==> src/rtl/pmem_pkg.sv <==
// Shared types and constants for the program-memory bootloader.
package pmem_pkg;

  localparam int PMEM_AW = 8;
  localparam int PMEM_DW = 12;

  typedef enum logic [2:0] {
    LDR_IDLE  = 3'd0,
    LDR_COUNT = 3'd1,
    LDR_HI    = 3'd2,
    LDR_LO    = 3'd3,
    LDR_CHK   = 3'd4,
    LDR_DONE  = 3'd5,
    LDR_ERR   = 3'd6
  } ldr_state_e;

  typedef enum logic [1:0] {
    ERR_NONE    = 2'd0,
    ERR_HI      = 2'd1,
    ERR_CHK     = 2'd2,
    ERR_TIMEOUT = 2'd3
  } ldr_err_e;

endpackage

==> src/rtl/ldr_timeout.sv <==
// Inter-byte idle timer: counts enabled cycles since the last clear and
// flags the cycle in which the TIMEOUT_CYCLES-th idle cycle is reached.
module ldr_timeout #(
  parameter int TIMEOUT_CYCLES = 1024
) (
  input  logic clk,
  input  logic rst,
  input  logic clear,
  input  logic enable,
  output logic expire
);

  localparam int CW = $clog2(TIMEOUT_CYCLES + 1);
  localparam logic [CW-1:0] TERM = CW'(TIMEOUT_CYCLES - 1);

  logic [CW-1:0] cnt_q, cnt_d;

  always_comb begin
    cnt_d = cnt_q;
    if (clear) begin
      cnt_d = '0;
    end else if (enable && (cnt_q != TERM)) begin
      cnt_d = cnt_q + 1'b1;
    end
  end

  always_ff @(posedge clk) begin
    if (rst) begin
      cnt_q <= '0;
    end else begin
      cnt_q <= cnt_d;
    end
  end

  assign expire = enable && !clear && (cnt_q == TERM);

endmodule

==> src/rtl/pmem_loader.sv <==
// Byte-stream bootloader: SYNC, COUNT, COUNT x (HI, LO), CHK frames are
// packed into 12-bit instructions and written to program memory.
//
// state     | meaning
// ----------+----------------------------------------------------------
// LDR_IDLE  | waiting for SYNC_BYTE, other bytes dropped
// LDR_COUNT | next byte is the instruction count (0 = 256)
// LDR_HI    | next byte carries instr[11:8] in its low nibble
// LDR_LO    | next byte carries instr[7:0]; write issued next cycle
// LDR_CHK   | next byte is the 8-bit wrap sum of COUNT and all HI/LO
// LDR_DONE  | one-cycle success pulse, input stalled
// LDR_ERR   | one-cycle abort pulse with Err_Code, input stalled
module pmem_loader
  import pmem_pkg::*;
#(
  parameter logic [7:0]         SYNC_BYTE      = 8'hA5,
  parameter logic [PMEM_AW-1:0] BASE_ADDR      = 8'h00,
  parameter int                 TIMEOUT_CYCLES = 1024
) (
  input  logic               clk,
  input  logic               rst,
  input  logic               In_Valid,
  input  logic [7:0]         In_Data,
  output logic               In_Ready,
  output logic               Load_En,
  output logic [PMEM_AW-1:0] Load_Addr,
  output logic [PMEM_DW-1:0] Load_Instr,
  output logic               CPU_Hold,
  output logic               Done,
  output logic               Error,
  output logic [1:0]         Err_Code
);

  ldr_state_e         state_q, state_d;
  logic [8:0]         cnt_q, cnt_d;
  logic [7:0]         sum_q, sum_d;
  logic [3:0]         nib_q, nib_d;
  logic [PMEM_AW-1:0] addr_q, addr_d;
  logic [PMEM_DW-1:0] instr_q, instr_d;
  logic               load_en_q, load_en_d;
  logic [1:0]         err_code_q, err_code_d;

  logic in_ready;
  logic in_frame;
  logic xfer;
  logic tmo_expire;

  assign xfer = In_Valid && in_ready;

  ldr_timeout #(
    .TIMEOUT_CYCLES(TIMEOUT_CYCLES)
  ) u_timeout (
    .clk   (clk),
    .rst   (rst),
    .clear (!in_frame || xfer),
    .enable(in_frame && !xfer),
    .expire(tmo_expire)
  );

  always_ff @(posedge clk) begin
    if (rst) begin
      state_q    <= LDR_IDLE;
      cnt_q      <= '0;
      sum_q      <= '0;
      nib_q      <= '0;
      addr_q     <= BASE_ADDR;
      instr_q    <= '0;
      load_en_q  <= 1'b0;
      err_code_q <= ERR_NONE;
    end else begin
      state_q    <= state_d;
      cnt_q      <= cnt_d;
      sum_q      <= sum_d;
      nib_q      <= nib_d;
      addr_q     <= addr_d;
      instr_q    <= instr_d;
      load_en_q  <= load_en_d;
      err_code_q <= err_code_d;
    end
  end

  always_comb begin
    state_d    = state_q;
    cnt_d      = cnt_q;
    sum_d      = sum_q;
    nib_d      = nib_q;
    instr_d    = instr_q;
    load_en_d  = 1'b0;
    err_code_d = err_code_q;
    // Address advances in the cycle after each write strobe.
    addr_d     = load_en_q ? addr_q + 1'b1 : addr_q;

    case (state_q)
      LDR_IDLE: begin
        if (xfer && (In_Data == SYNC_BYTE)) state_d = LDR_COUNT;
      end
      LDR_COUNT: begin
        if (xfer) begin
          cnt_d   = (In_Data == 8'd0) ? 9'd256 : {1'b0, In_Data};
          sum_d   = In_Data;
          addr_d  = BASE_ADDR;
          state_d = LDR_HI;
        end
      end
      LDR_HI: begin
        if (xfer) begin
          if (In_Data[7:4] != 4'd0) begin
            err_code_d = ERR_HI;
            state_d    = LDR_ERR;
          end else begin
            nib_d   = In_Data[3:0];
            sum_d   = sum_q + In_Data;
            state_d = LDR_LO;
          end
        end
      end
      LDR_LO: begin
        if (xfer) begin
          sum_d     = sum_q + In_Data;
          instr_d   = {nib_q, In_Data};
          load_en_d = 1'b1;
          cnt_d     = cnt_q - 1'b1;
          state_d   = (cnt_q == 9'd1) ? LDR_CHK : LDR_HI;
        end
      end
      LDR_CHK: begin
        if (xfer) begin
          if (In_Data == sum_q) begin
            state_d = LDR_DONE;
          end else begin
            err_code_d = ERR_CHK;
            state_d    = LDR_ERR;
          end
        end
      end
      LDR_DONE: state_d = LDR_IDLE;
      LDR_ERR:  state_d = LDR_IDLE;
      default:  state_d = LDR_IDLE;
    endcase

    if (in_frame && !xfer && tmo_expire) begin
      err_code_d = ERR_TIMEOUT;
      state_d    = LDR_ERR;
    end
  end

  always_comb begin
    in_ready = 1'b1;
    in_frame = 1'b0;
    Done     = 1'b0;
    Error    = 1'b0;
    case (state_q)
      LDR_COUNT, LDR_HI, LDR_LO, LDR_CHK: in_frame = 1'b1;
      LDR_DONE: begin
        in_ready = 1'b0;
        Done     = 1'b1;
      end
      LDR_ERR: begin
        in_ready = 1'b0;
        Error    = 1'b1;
      end
      default: ;
    endcase
  end

  assign In_Ready   = in_ready;
  assign CPU_Hold   = in_frame;
  assign Load_En    = load_en_q;
  assign Load_Addr  = addr_q;
  assign Load_Instr = instr_q;
  assign Err_Code   = err_code_q;

endmodule
==> config.mk <==
export PLATFORM = ihp-sg13g2
export DESIGN_NAME = pmem_loader
export DESIGN_NICKNAME = d
export VERILOG_FILES = /design/src/rtl/pmem_pkg.sv /design/src/rtl/ldr_timeout.sv /design/src/rtl/pmem_loader.sv
export SDC_FILE = /design/constraint.sdc
export NUM_CORES = 1
export LEC_CHECK = 0
export BUFFER_PORTS_ARGS = -buffer_cell sg13g2_buf_2
export CAP_MARGIN = 40
export CORE_MARGIN = 22
export CORE_UTILIZATION = 60
export DETAILED_ROUTE_END_ITERATION = 7
export GPL_ROUTABILITY_DRIVEN = 0
export MAX_ROUTING_LAYER = Metal4
export PLACE_DENSITY = 0.86
export SYNTH_ARGS = -nofsm -noshare
export SYNTH_HDL_FRONTEND = slang
export SYNTH_SLANG_ARGS = --single-unit
==> constraint.sdc <==
create_clock -name clk -period 1.8 [get_ports clk]
set_input_delay 0.18 -clock clk [delete_from_list [all_inputs] [get_ports clk]]
set_output_delay 0.18 -clock clk [all_outputs]
set_load 0.02 [all_outputs]
After elaboration in Yosys (flattened, before gate mapping):

Index checks and enable logic that the tools add are counted.

* $add $sub $neg: 4
* equal/unequal tests: 24
* mux-type cells: 33
* bitwise gates (word level): 2
* reductions and logical operators: 29

Operators by type and width (number)
* 8-bit two-way mux: 7
* 9-bit two-way mux: 3
* 3-bit two-way mux: 8
* 8-bit case mux with 3 select lines: 1
* 3-bit != test, second input constant: 7
* 5-bit AND reduction: 4
* 9-bit case mux with 2 select lines: 1
* 3-bit case mux with 5 select lines: 1
* 2-bit two-way mux: 6
* 2-bit != test, second input constant: 6
* 11-bit by 1-bit adder with 11-bit output, second input constant: 1
* 11-bit by 10-bit equality test with 1-bit output, second input constant: 1
* 11-bit by 10-bit != test with 1-bit output, second input constant: 1
* 3-bit equality test, second input constant: 3
* 9-bit by 1-bit equality test with 1-bit output, second input constant: 1
* 9-bit by 1-bit subtractor with 9-bit output, second input constant: 1
* 8-bit by 1-bit adder with 8-bit output, second input constant: 1
* 8-bit adder: 1
* 8-bit equality test: 1
* 8-bit equality test, second input constant: 1
* 8-bit zero test: 1
* 2-bit OR reduction: 4
* 1-bit logical AND: 7
* 3-bit by 2-bit equality test with 1-bit output, second input constant: 2
* other kinds (13): 22

* flip-flop bits (word level): 58
* input port bits: 11
* output and inout port bits: 27
* logic and storage cells: 102

Depth between registers and ports, before layout:

Gate-level depths: netlist of run 1.

* depth after elaboration: 11
* depth in mapped cells: 10
* gate-level depth less buffers: 7

Modules after synthesis:

Synthesis of run 1 repeated with hierarchy kept, for this count alone.

* cells, all modules: 463
* area total of the unflattened synthesis: 6565.8 um^2

By module, submodules not included
* pmem_loader: times used 1, cells an instance 398, area each 5537.1 um^2, seq. area each 2302.5 um^2
* ldr_timeout: times used 1, cells an instance 65, area each 1028.8 um^2, seq. area each 538.9 um^2

Worst setup path after synthesis of run 1:

Ideal clock, no wire load.

* path type: reg-to-reg
* start point: reg sum_q[1]
* end point: reg sum_q[6]
* library setup time: 138 ps
* data arrival time: 1228 ps
* data required time: 1662 ps
* path slack: 433 ps
* stages on the path, launching flop included: 11
* path buffers: 3
* period minus slack after synthesis: 1367 ps
* cell sequence: dfrbpq_1 -> buf_8 -> or2_1 -> buf_4 -> a221oi_1 -> o21ai_1 -> a221oi_1 -> buf_2 -> nor2_2 -> mux2_1 -> a221oi_1

* cells in the longest elaborated chain, start to end: 4
* elaborated cells between the ends (all ways): 5
* those cells by class: 1 x add/sub; 4 x mux

Ends and longest elaborated chain
* start, declared: line pmem_loader.sv:36 `logic [7:0] sum_q, sum_d;`
* start signal, assigned: line pmem_loader.sv:73 `sum_q <= sum_d;`
* 8-bit adder (*): line pmem_loader.sv:112, pmem_loader.sv:119
* 8-bit two-way mux: line pmem_loader.sv:107 `if (In_Data[7:4] != 4'd0) begin`
* 8-bit two-way mux: line pmem_loader.sv:106 `if (xfer) begin`
* 8-bit case mux with 3 select lines (*): line pmem_loader.sv:93 `case (state_q)`

Every way passes the cells marked *; elsewhere a longest branch is shown, timed or not. The select of a mux whose other input is x is not followed.
A chain may end at the register's enable or synchronous reset.

Worst setup path in the final report of run 1:

* start point: reg sum_q[0]
* end point: reg sum_q[7]

The elaborated chain is that of the path after synthesis.

==> implementation parameters, run 1 <==
Parameter                              Value

Clock tree
  Reg clk slew, reported paths ... approximately 0.03 ns
  Resized cells post-CTS ... 0
  Number of buffers created by CTS ... 17
  Clock tree from TritonCTS ... built
  Number of setup buffers added after CTS ... 0
  CTS Sinks ... 58
  Deepest level of the CTS H-tree ... 4
  Worst-Skew Late Latency ... between 0.3 and 0.4 ns
  Clock tree buffer depth ... 2
  Hold buffers post-CTS ... 0
  CTS Root Cell ... sg13g2_buf_4

Placed design
  Total instance count after detailed placement ... ~530
  Port buffer count ... 37
  Detailed-placement wirelength estimate ... about 9400 um

Critical path
  CP max stage delay ... 0.38 ns
  Buf/Inv on CP ... 0
  Standard cell with the maximum stage delay on the critical path ... sg13g2_a221oi_1
  Data arrival time of the critical path ... 1.85 ns
  Cell count along the critical path ... 7
  Category of the worst setup path capture point ... register
  Top delay family on crit path ... compound AO/OA/AOI/OAI gates
  Worst-path cell chain ... and2_1 -> a221oi_1 -> o21ai_1 -> a221oi_1 -> mux2_1 -> o21ai_1 -> nor3_1
  CP startpoint kind ... register
  Required time at the worst-slack endpoint ... 2.01 ns
  Largest fanout on the critical path ... 8
  Number of cells on the worst reg-to-reg path ... 7
  Kind of critical path ... register to register

Floorplanning
  Effective utilization at floorplan ... 0.612
  Die span in y ... approximately 150 um
  Number of rows created at floorplan ... 27
  Number of top-level pins ... 38
  Placeable core region ... 0.0105 mm^2
  Well-Tap Cells ... 0
  Die Area ... approximately 0.022 mm^2
  Die Wd ... between 100 and 150 um

Timing
  TNS Setup ... 0 ns
  Max Slew Vio Count ... 0
  # setup viols final ... 0
  Pins over their fanout limit ... 1
  Setup repair after global routing missed its margin ... false
  Clock tree skew after final layout ... 0.00358 ns
  Final Hold Fails ... 0
  Share of the clock period used by the worst path ... 0.909
  Clock period minus final worst setup slack ... roughly 1.6 ns
  Max Clk Rate ... between 600 and 700 MHz
  Pin slew with the least headroom to its limit ... approximately 0.43 ns
  Worst slack on hold paths ... between 0.07 and 0.08 ns
  Worst rel slew slack ... 0.829

Routing
  Number of DRC markers after the initial detailed-route iteration ... between 200 and 250
  Number of detailed-route iterations in the first pass ... 4
  ANT nets after route ... 0
  Wire length after detailed routing ... 12900 um
  Average vias per placed instance ... roughly 6.1
  Via count ... between 3000 and 4000
  Average wire length per cell after detail routing ... about 23 um
  # DRC ... 0

Synth
  Simple-gate share of the synthesized area ... 0.259
  Most used flip-flop cell after synthesis ... sg13g2_dfrbpq_1
  Compound-Gate Fraction of Synth Area ... 0.156
  Parity-gate share of the synthesized area counting xor and xnor cells ... 0.0518
  Proportion of synthesized chip area in sequential cells ... 0.441
  Cell accounting for the most synthesized area ... sg13g2_dfrbpq_1
  Synth Warn # ... 1
  Yosys reg bits ... 58
  Main combinational cell family by area after synthesis ... simple AND/OR/NAND/NOR gates
  Share of the synthesized area in the top cell type ... 0.441
  Cell variety after synth ... 32
  Largest cells by area after synthesis ... sg13g2_dfrbpq_1 44%, sg13g2_nand2_1 6.5%, sg13g2_nor2_1 6.4%
  Cell Area, Synth ... around 0.0064 mm^2
  Proportion of synthesized area in mux cells ... 0.0253
  Gate count of the mapped netlist ... about 440
  Average instance area after synthesis ... between 10 and 15 um^2

GRT
  Overall global routing resource usage ... 0.116
  Pin count of the biggest net entering global routing ... 17
  Via count of the first global-routing pass ... between 3000 and 4000
  Overflow left after global routing ... 0
  Global-route wire length before repair ... roughly 21000 um
  Number of antenna violations at the first check in global routing ... 0

Layout
  Post-route non-filler standard cell count ... 556
  Commonest non-fill, non-tap cells in the layout ... 58 x sg13g2_dfrbpq_1, 58 x sg13g2_tiehi, 58 x sg13g2_nand2_1, 57 x sg13g2_nor2_1, 45 x sg13g2_a21oi_1
  Reg area ... 0.00284 mm^2
  Syn-to-layout area delta ... 16.6%
  Share of layout cells above drive strength 1 ... 0.106
  Post-route core utilization ... 0.714
  Number of nets in the final layout ... approximately 560
  Area of the multi-input gates ... around 0.0032 mm^2
  Count of fill cells added during filler insertion ... between 400 and 500
  Number of diodes ... 0

Status
  Violated checks ... fanout limit
  Result of the run ... finished, violations left

Worst hold path
  Hold Path Cell Cnt ... 3
  Tightest Hold Check Type ... input pin to register

Job
  MaxCap Viol Count ... 0

Pwr
  Power density over the cells ... about 470 mW/mm^2
  Leakage power ... roughly 230 nW
  Overall Power ... around 3.5 mW
  Worst IR drop on VDD ... around 15 mV
==> sequential cells by signal, indices dropped and copies added (netlist names) <==
signal           cells
state_q              3
Err_Code             2
nib_q                4
sum_q                8
u_timeout.cnt_q     11
Load_Addr            8
cnt_q                9
Load_Instr          12
Load_En              1
==> layer usage <==
| layer | routed length [um] | part of all wire | track usage | vias up |
|---|---|---|---|---|
| Metal1 | - | - | - | 1715 |
| Metal4 | 744 | 0.058 | 0.00406 | 0 |
| Metal5 | 0 | 0 | - | - |
| Metal3 | 5220 | 0.41 | 0.116 | 142 |
| Metal2 | 6890 | 0.54 | 0.229 | 1543 |
==> synthesized netlist by cell type (all sizes together), types with 7 or more instances <==
library cell and count:
mux2 9, o21ai 36, dfrbpq 58, nor2 58, inv 17, xor2 7, xnor2 16, nand3 13
nor3 10, nor4 10, a21oi 46, nand2b 9, a22oi 10, nand2 58, nand4 7, and2 12
buf 36
==> area by class of cell <==
class / instances / share of cell area
multi-input cells: 331 / 0.422
flip-flops and latches: 58 / 0.378
repair buffers: 69 / 0.0755
tie cells: 58 / 0.0560
clock buffers: 17 / 0.0521
inverters: 17 / 0.0123
clock inverters: 6 / 0.00434
==> power by group <==
part	switching [mW]	total, mW	internal [mW]
Sequential	0.0513	1.90	1.85
Clock	0.385	1.06	0.678
Combinational	0.362	0.580	0.218
Total	0.798	3.54	2.75
==> worst min-delay path, cell delays in order <==
cell            delay, ns
sg13g2_buf_2         0.09
sg13g2_nand2_1       0.04
sg13g2_a21oi_1       0.05
==> cells by family after synthesis <==
logic type,after synthesis
compound gates,103
xor+xnor,23
buf+inv,53
flops,58
mux,9
other cells,1
simple gates,196
==> per-stage QoR <==
step,area (um^2),worst slack [ns]
6_report,7520,0.164
5_1_grt,7520,0.0551
4_1_cts,7520,0.185
3_5_place_dp,7090,0.158
3_3_place_gp,7090,0.234
2_1_floorplan,6860,0.433
==> worst paths after layout <==
path / startpoint / endpoint / slack, ns
max: sum_q[0] / sum_q[7] / 0.16
min reg2reg: nib_q[2] / Load_Instr[10] / 0.30
min: In_Data[4] / Load_Instr[4] / 0.08
max reg2reg: sum_q[0] / sum_q[7] / 0.16
(Power assumes the default switching activity.)
==> run 2: changes to the inputs <==
--- a/config.mk
+++ b/config.mk
@@ -7,6 +7,7 @@
 export LEC_CHECK = 0
 export BUFFER_PORTS_ARGS = -buffer_cell sg13g2_buf_2
 export CAP_MARGIN = 40
+export CORE_ASPECT_RATIO = 0.5
 export CORE_MARGIN = 22
 export CORE_UTILIZATION = 60
 export DETAILED_ROUTE_END_ITERATION = 7
==> implementation parameters, run 2 (synthesis results as in run 1) <==
Parameter                              Value

Critical path
  Kind of critical path ... register to register
  Data arrival time of the critical path ... roughly 1.7 ns
  Required time at the worst-slack endpoint ... slightly below 2 ns
  CP startpoint kind ... register
  Largest fanout on the critical path ... 8
  Category of the worst setup path capture point ... register

GRT
  Number of antenna violations at the first check in global routing ... 0
  Overflow left after global routing ... 0
  Via count of the first global-routing pass ... about 3300
  Overall global routing resource usage ... 0.109
  Global-route wire length before repair ... between 20000 and 25000 um
  Pin count of the biggest net entering global routing ... 17

Layout
  Design area ... approximately 0.0079 mm^2
  Commonest non-fill, non-tap cells in the layout ... 58 x sg13g2_dfrbpq_1, 58 x sg13g2_tiehi, 58 x sg13g2_nand2_1, 57 x sg13g2_nor2_1, 45 x sg13g2_a21oi_1
  Syn-to-layout area delta ... 22.2%
  Number of nets in the final layout ... around 560
  Share of layout cells above drive strength 1 ... 0.114
  Largest register FFs ... 12
  Number of diodes ... 0
  Count of fill cells added during filler insertion ... roughly 470

Floorplanning
  Well-Tap Cells ... 0
  Number of rows created at floorplan ... 19
  Die span in y ... 117 um
  Die Wd ... 191 um
  Number of top-level pins ... 38
  Effective utilization at floorplan ... 0.613
  Die Area ... between 0.02 and 0.025 mm^2
  Placeable core region ... ~0.011 mm^2

Clock tree
  Clock tree buffer depth ... 2
  Number of buffers created by CTS ... 17
  Worst-Skew Late Latency ... 0.29 ns
  Reg clk slew, reported paths ... 0.03 ns
  Deepest level of the CTS H-tree ... 4
  Clock tree from TritonCTS ... built
  Resized cells post-CTS ... 0
  CTS Sinks ... 58
  CTS Root Cell ... sg13g2_buf_8

Routing
  Number of DRC markers after the initial detailed-route iteration ... between 200 and 250
  Average wire length per cell after detail routing ... between 20 and 25 um
  Number of detailed-route iterations in the first pass ... 4
  ANT nets after route ... 0
  Via count ... roughly 3300
  Wire length after detailed routing ... between 10000 and 15000 um
  Average vias per placed instance ... around 6.0
  # DRC ... 0

Timing
  # setup viols final ... 0
  Setup repair after global routing missed its margin ... false
  Final Hold Fails ... 0
  Pin slew with the least headroom to its limit ... roughly 0.4 ns
  Share of the clock period used by the worst path ... 0.851
  Max Slew Vio Count ... 0
  TNS Setup ... 0 ns
  Clock period minus final worst setup slack ... 1.53 ns
  Clock tree skew after final layout ... 0.0113 ns
  Max Clk Rate ... approximately 650 MHz
  Pins over their fanout limit ... 1
  Worst rel slew slack ... 0.841

Placed design
  Port buffer count ... 37
  Detailed-placement wirelength estimate ... 8960 um
  Total cell area at the placement stage ... 0.00708 mm^2

Pwr
  Power density over the cells ... roughly 550 mW/mm^2
  Switching power share of the total ... 0.212
  Share of total power in sequential cells ... 0.443
  Power dissipated by switching net loads ... between 0.9 and 1 mW
  Worst IR drop on VDD ... around 7.1 mV
  Internal Power ... between 3 and 4 mW
  Clk network pwr share ... 0.425
  Leakage power ... roughly 210 nW
  Share of total power in combinational logic ... 0.132

Job
  MaxCap Viol Count ... 0

Worst hold path
  Tightest Hold Check Type ... input pin to register

Status
  Violated checks ... fanout limit
  Result of the run ... finished, violations left
## run 2: changes by cell type in the layout (fill, tap and decap cells not counted), sizes merged
cell	previous run	this run
buf	86	85
## run 2: critical path: stages, from the launching register on
cell             delay (ns)
sg13g2_dfrbpq_1        0.22
sg13g2_and2_1          0.21
sg13g2_a221oi_1        0.13
sg13g2_o21ai_1         0.21
sg13g2_a221oi_1        0.12
sg13g2_buf_2           0.12
sg13g2_o21ai_1         0.15
sg13g2_a21oi_1         0.11
sg13g2_nor3_1          0.12
## run 2: cell type report
class / count / area, um^2 / share of cell area
Tie cell: 58 / 421 / 0.0534
Timing Repair Buffer: 68 / 573 / 0.0727
Multi-Input combinational cell: 331 / 3170 / 0.402
Inverter: 17 / 92.5 / 0.0117
Clock buffer: 17 / 749 / 0.0951
Sequential cell: 58 / 2840 / 0.360
Clock inverter: 6 / 32.7 / 0.00414
## run 2: path summary, 6_finish.rpt
check	start	endpoint	slack, ns	cells after the start
setup / recovery	sum_q[0]	sum_q[7]	0.27	8
hold / removal	rst	Err_Code[1]	0.06	2
setup reg to reg	sum_q[0]	sum_q[7]	0.27	8
hold reg to reg	Load_Instr[3]	Load_Instr[3]	0.30	2
## run 2: metrics by stage
stage / cells / power (mW) / hold slack (ns) / util / setup WS, ns
floorplan: 500 / 2.36 / 0.273 / - / 0.433
finish: 555 / 4.32 / 0.0580 / 0.750 / 0.268
global route: 555 / 4.47 / 0.0544 / 0.750 / 0.104
CTS: 553 / 4.34 / 0.0437 / 0.748 / 0.171
global placement: 530 / 2.46 / 0.287 / 0.674 / 0.211
detailed placement: 530 / 2.47 / 0.292 / 0.674 / 0.178
## run 2: metal layers
| layer | GRT usage | wire, um |
|---|---|---|
| Metal2 | 0.199 | 6400 |
| Metal3 | 0.121 | 5380 |
| Metal4 | 0.00323 | 785 |
| Metal5 | - | 0 |
## run 2: power groups by stage
stage	sequential [mW]	combinational (mW)	clock, mW
global placement	1.92	0.536	0
detailed placement	1.93	0.546	0
CTS	1.91	0.553	1.87
global route	1.92	0.628	1.92
finish	1.92	0.569	1.84
floorplan	1.90	0.461	0
## run 2: timing repair
action / CTS / global route
setup buffers: 0 / 2
hold buffers: 0 / 0
endpoints found under the setup margin: 0 / 1
==> run 3: changes to the inputs <==
--- a/config.mk
+++ b/config.mk
@@ -14,6 +14,9 @@
 export GPL_ROUTABILITY_DRIVEN = 0
 export MAX_ROUTING_LAYER = Metal4
 export PLACE_DENSITY = 0.86
+export RECOVER_POWER = 50
+export SETUP_SLACK_MARGIN = 0.2
+export SKIP_LAST_GASP = 1
 export SYNTH_ARGS = -nofsm -noshare
 export SYNTH_HDL_FRONTEND = slang
 export SYNTH_SLANG_ARGS = --single-unit
==> implementation parameters, run 3 (synthesis results as in run 1) <==
Parameter                              Value

Status
  Result of the run ... finished, violations left
  Violated checks ... fanout limit

Timing
  Max Slew Vio Count ... 0
  Pin slew with the least headroom to its limit ... ~0.39 ns
  Setup repair after global routing missed its margin ... false
  Pins over their fanout limit ... 1
  Clock tree skew after final layout ... ~0.0096 ns
  # setup viols final ... 0
  Max Clk Rate ... ~650 MHz
  TNS Setup ... 0 ns
  Final Hold Fails ... 0
  Share of the clock period used by the worst path ... 0.850
  Worst slack on hold paths ... roughly 0.060 ns
  Clock period minus final worst setup slack ... roughly 1.5 ns
  Worst rel slew slack ... 0.844

Floorplanning
  Die Wd ... about 190 um
  Number of rows created at floorplan ... 19
  Effective utilization at floorplan ... 0.613
  Die span in y ... around 120 um
  Well-Tap Cells ... 0
  Placeable core region ... between 0.01 and 0.015 mm^2
  Number of top-level pins ... 38
  Die Area ... 0.0224 mm^2

Routing
  # DRC ... 0
  Average wire length per cell after detail routing ... 22.5 um
  Wire length after detailed routing ... about 13000 um
  Number of detailed-route iterations in the first pass ... 4
  Number of DRC markers after the initial detailed-route iteration ... 240
  Average vias per placed instance ... 5.96
  Via count ... around 3300
  ANT nets after route ... 0

Pwr
  Power density over the cells ... between 500 and 600 mW/mm^2
  Leakage power ... around 210 nW
  Worst IR drop on VDD ... between 9 and 10 mV

Critical path
  Standard cell with the maximum stage delay on the critical path ... sg13g2_dfrbpq_1
  Category of the worst setup path capture point ... register
  Kind of critical path ... register to register
  CP startpoint kind ... register
  Data arrival time of the critical path ... ~1.7 ns
  Top delay family on crit path ... simple AND/OR/NAND/NOR gates
  CP max stage delay ... 0.24 ns
  Required time at the worst-slack endpoint ... slightly below 2 ns
  Buf/Inv on CP ... 2
  Worst-path cell chain ... buf_1 -> nor2_1 -> nand2_1 -> buf_1 -> nor2_1 -> nand2b_1 -> a22oi_1 -> a221oi_1
  Largest fanout on the critical path ... 8

Layout
  Reg area ... 0.00284 mm^2
  Largest register FFs ... 12
  Commonest non-fill, non-tap cells in the layout ... 58 x sg13g2_dfrbpq_1, 58 x sg13g2_tiehi, 58 x sg13g2_nand2_1, 58 x sg13g2_buf_1, 57 x sg13g2_nor2_1
  Post-route core utilization ... 0.747
  Count of fill cells added during filler insertion ... just under 500
  Share of layout cells above drive strength 1 ... 0.0627
  Number of nets in the final layout ... between 500 and 600
  Area of the multi-input gates ... roughly 0.0032 mm^2
  Number of diodes ... 0
  Syn-to-layout area delta ... 21.7%

Placed design
  Port buffer count ... 37
  Detailed-placement wirelength estimate ... around 9000 um

GRT
  Global-route wire length before repair ... between 20000 and 25000 um
  Overall global routing resource usage ... 0.109
  Number of antenna violations at the first check in global routing ... 0
  Pin count of the biggest net entering global routing ... 17
  Overflow left after global routing ... 0
  Via count of the first global-routing pass ... 3345

Clock tree
  Worst-Skew Late Latency ... around 0.29 ns
  Clock tree from TritonCTS ... built
  CTS Root Cell ... sg13g2_buf_8
  Clock tree buffer depth ... 2
  Reg clk slew, reported paths ... 0.03 ns
  Hold buffers post-CTS ... 0
  Number of buffers created by CTS ... 17
  CTS Sinks ... 58
  Deepest level of the CTS H-tree ... 4

Worst hold path
  Tightest Hold Check Type ... input pin to register

Job
  MaxCap Viol Count ... 0
==> run 3: path summary, 6_finish.rpt <==
| path | start | slack (ns) | endpoint | cells after the start |
|---|---|---|---|---|
| worst max-delay path | state_q[2] | 0.27 | sum_q[6] | 8 |
| worst min register to register | Load_Instr[3] | 0.29 | Load_Instr[3] | 2 |
| worst max register to register | state_q[2] | 0.27 | sum_q[6] | 8 |
| worst min-delay path | rst | 0.06 | Err_Code[1] | 2 |
==> run 3: layout make-up <==
type | count | share of cell area
clock buffers | 17 | 0.0955
clock inverters | 6 | 0.00416
inverters | 17 | 0.0118
multi-input cells | 331 | 0.404
flip-flops and latches | 58 | 0.362
tie cells | 58 | 0.0536
repair buffers | 71 | 0.0693
==> run 3: repair_timing <==
item / 4_1_cts / 5_1_grt
hold endpoints to repair: 0 / 0
setup endpoints to repair: 2 / 3
resized for setup: 0 / 3
setup buffers: 1 / 4
pin swaps: 1 / 6
==> run 3: power by group <==
group / internal, mW / switching (mW)
Sequential: 1.85 / 0.0618
Combinational: 0.213 / 0.352
Clock: 1.34 / 0.502
==> run 3: routing by layer <==
layer | GRT usage | up-vias | wire length, um
Metal1 | - | 1714 | -
Metal2 | 0.199 | 1467 | 6430
Metal4 | 0.00323 | 0 | 779
Metal5 | - | - | 0
Metal3 | 0.122 | 143 | 5370
==> run 3: metrics by stage <==
| step | area (um^2) | instances | power [mW] | setup WS, ns |
|---|---|---|---|---|
| 2_1_floorplan | 6860 | 500 | 2.36 | 0.433 |
| 3_3_place_gp | 7080 | 530 | 2.46 | 0.211 |
| 3_5_place_dp | 7080 | 530 | 2.47 | 0.178 |
| 4_1_cts | 7870 | 554 | 4.34 | 0.285 |
| 5_1_grt | 7850 | 558 | 4.47 | 0.161 |
| 6_report | 7850 | 558 | 4.32 | 0.270 |
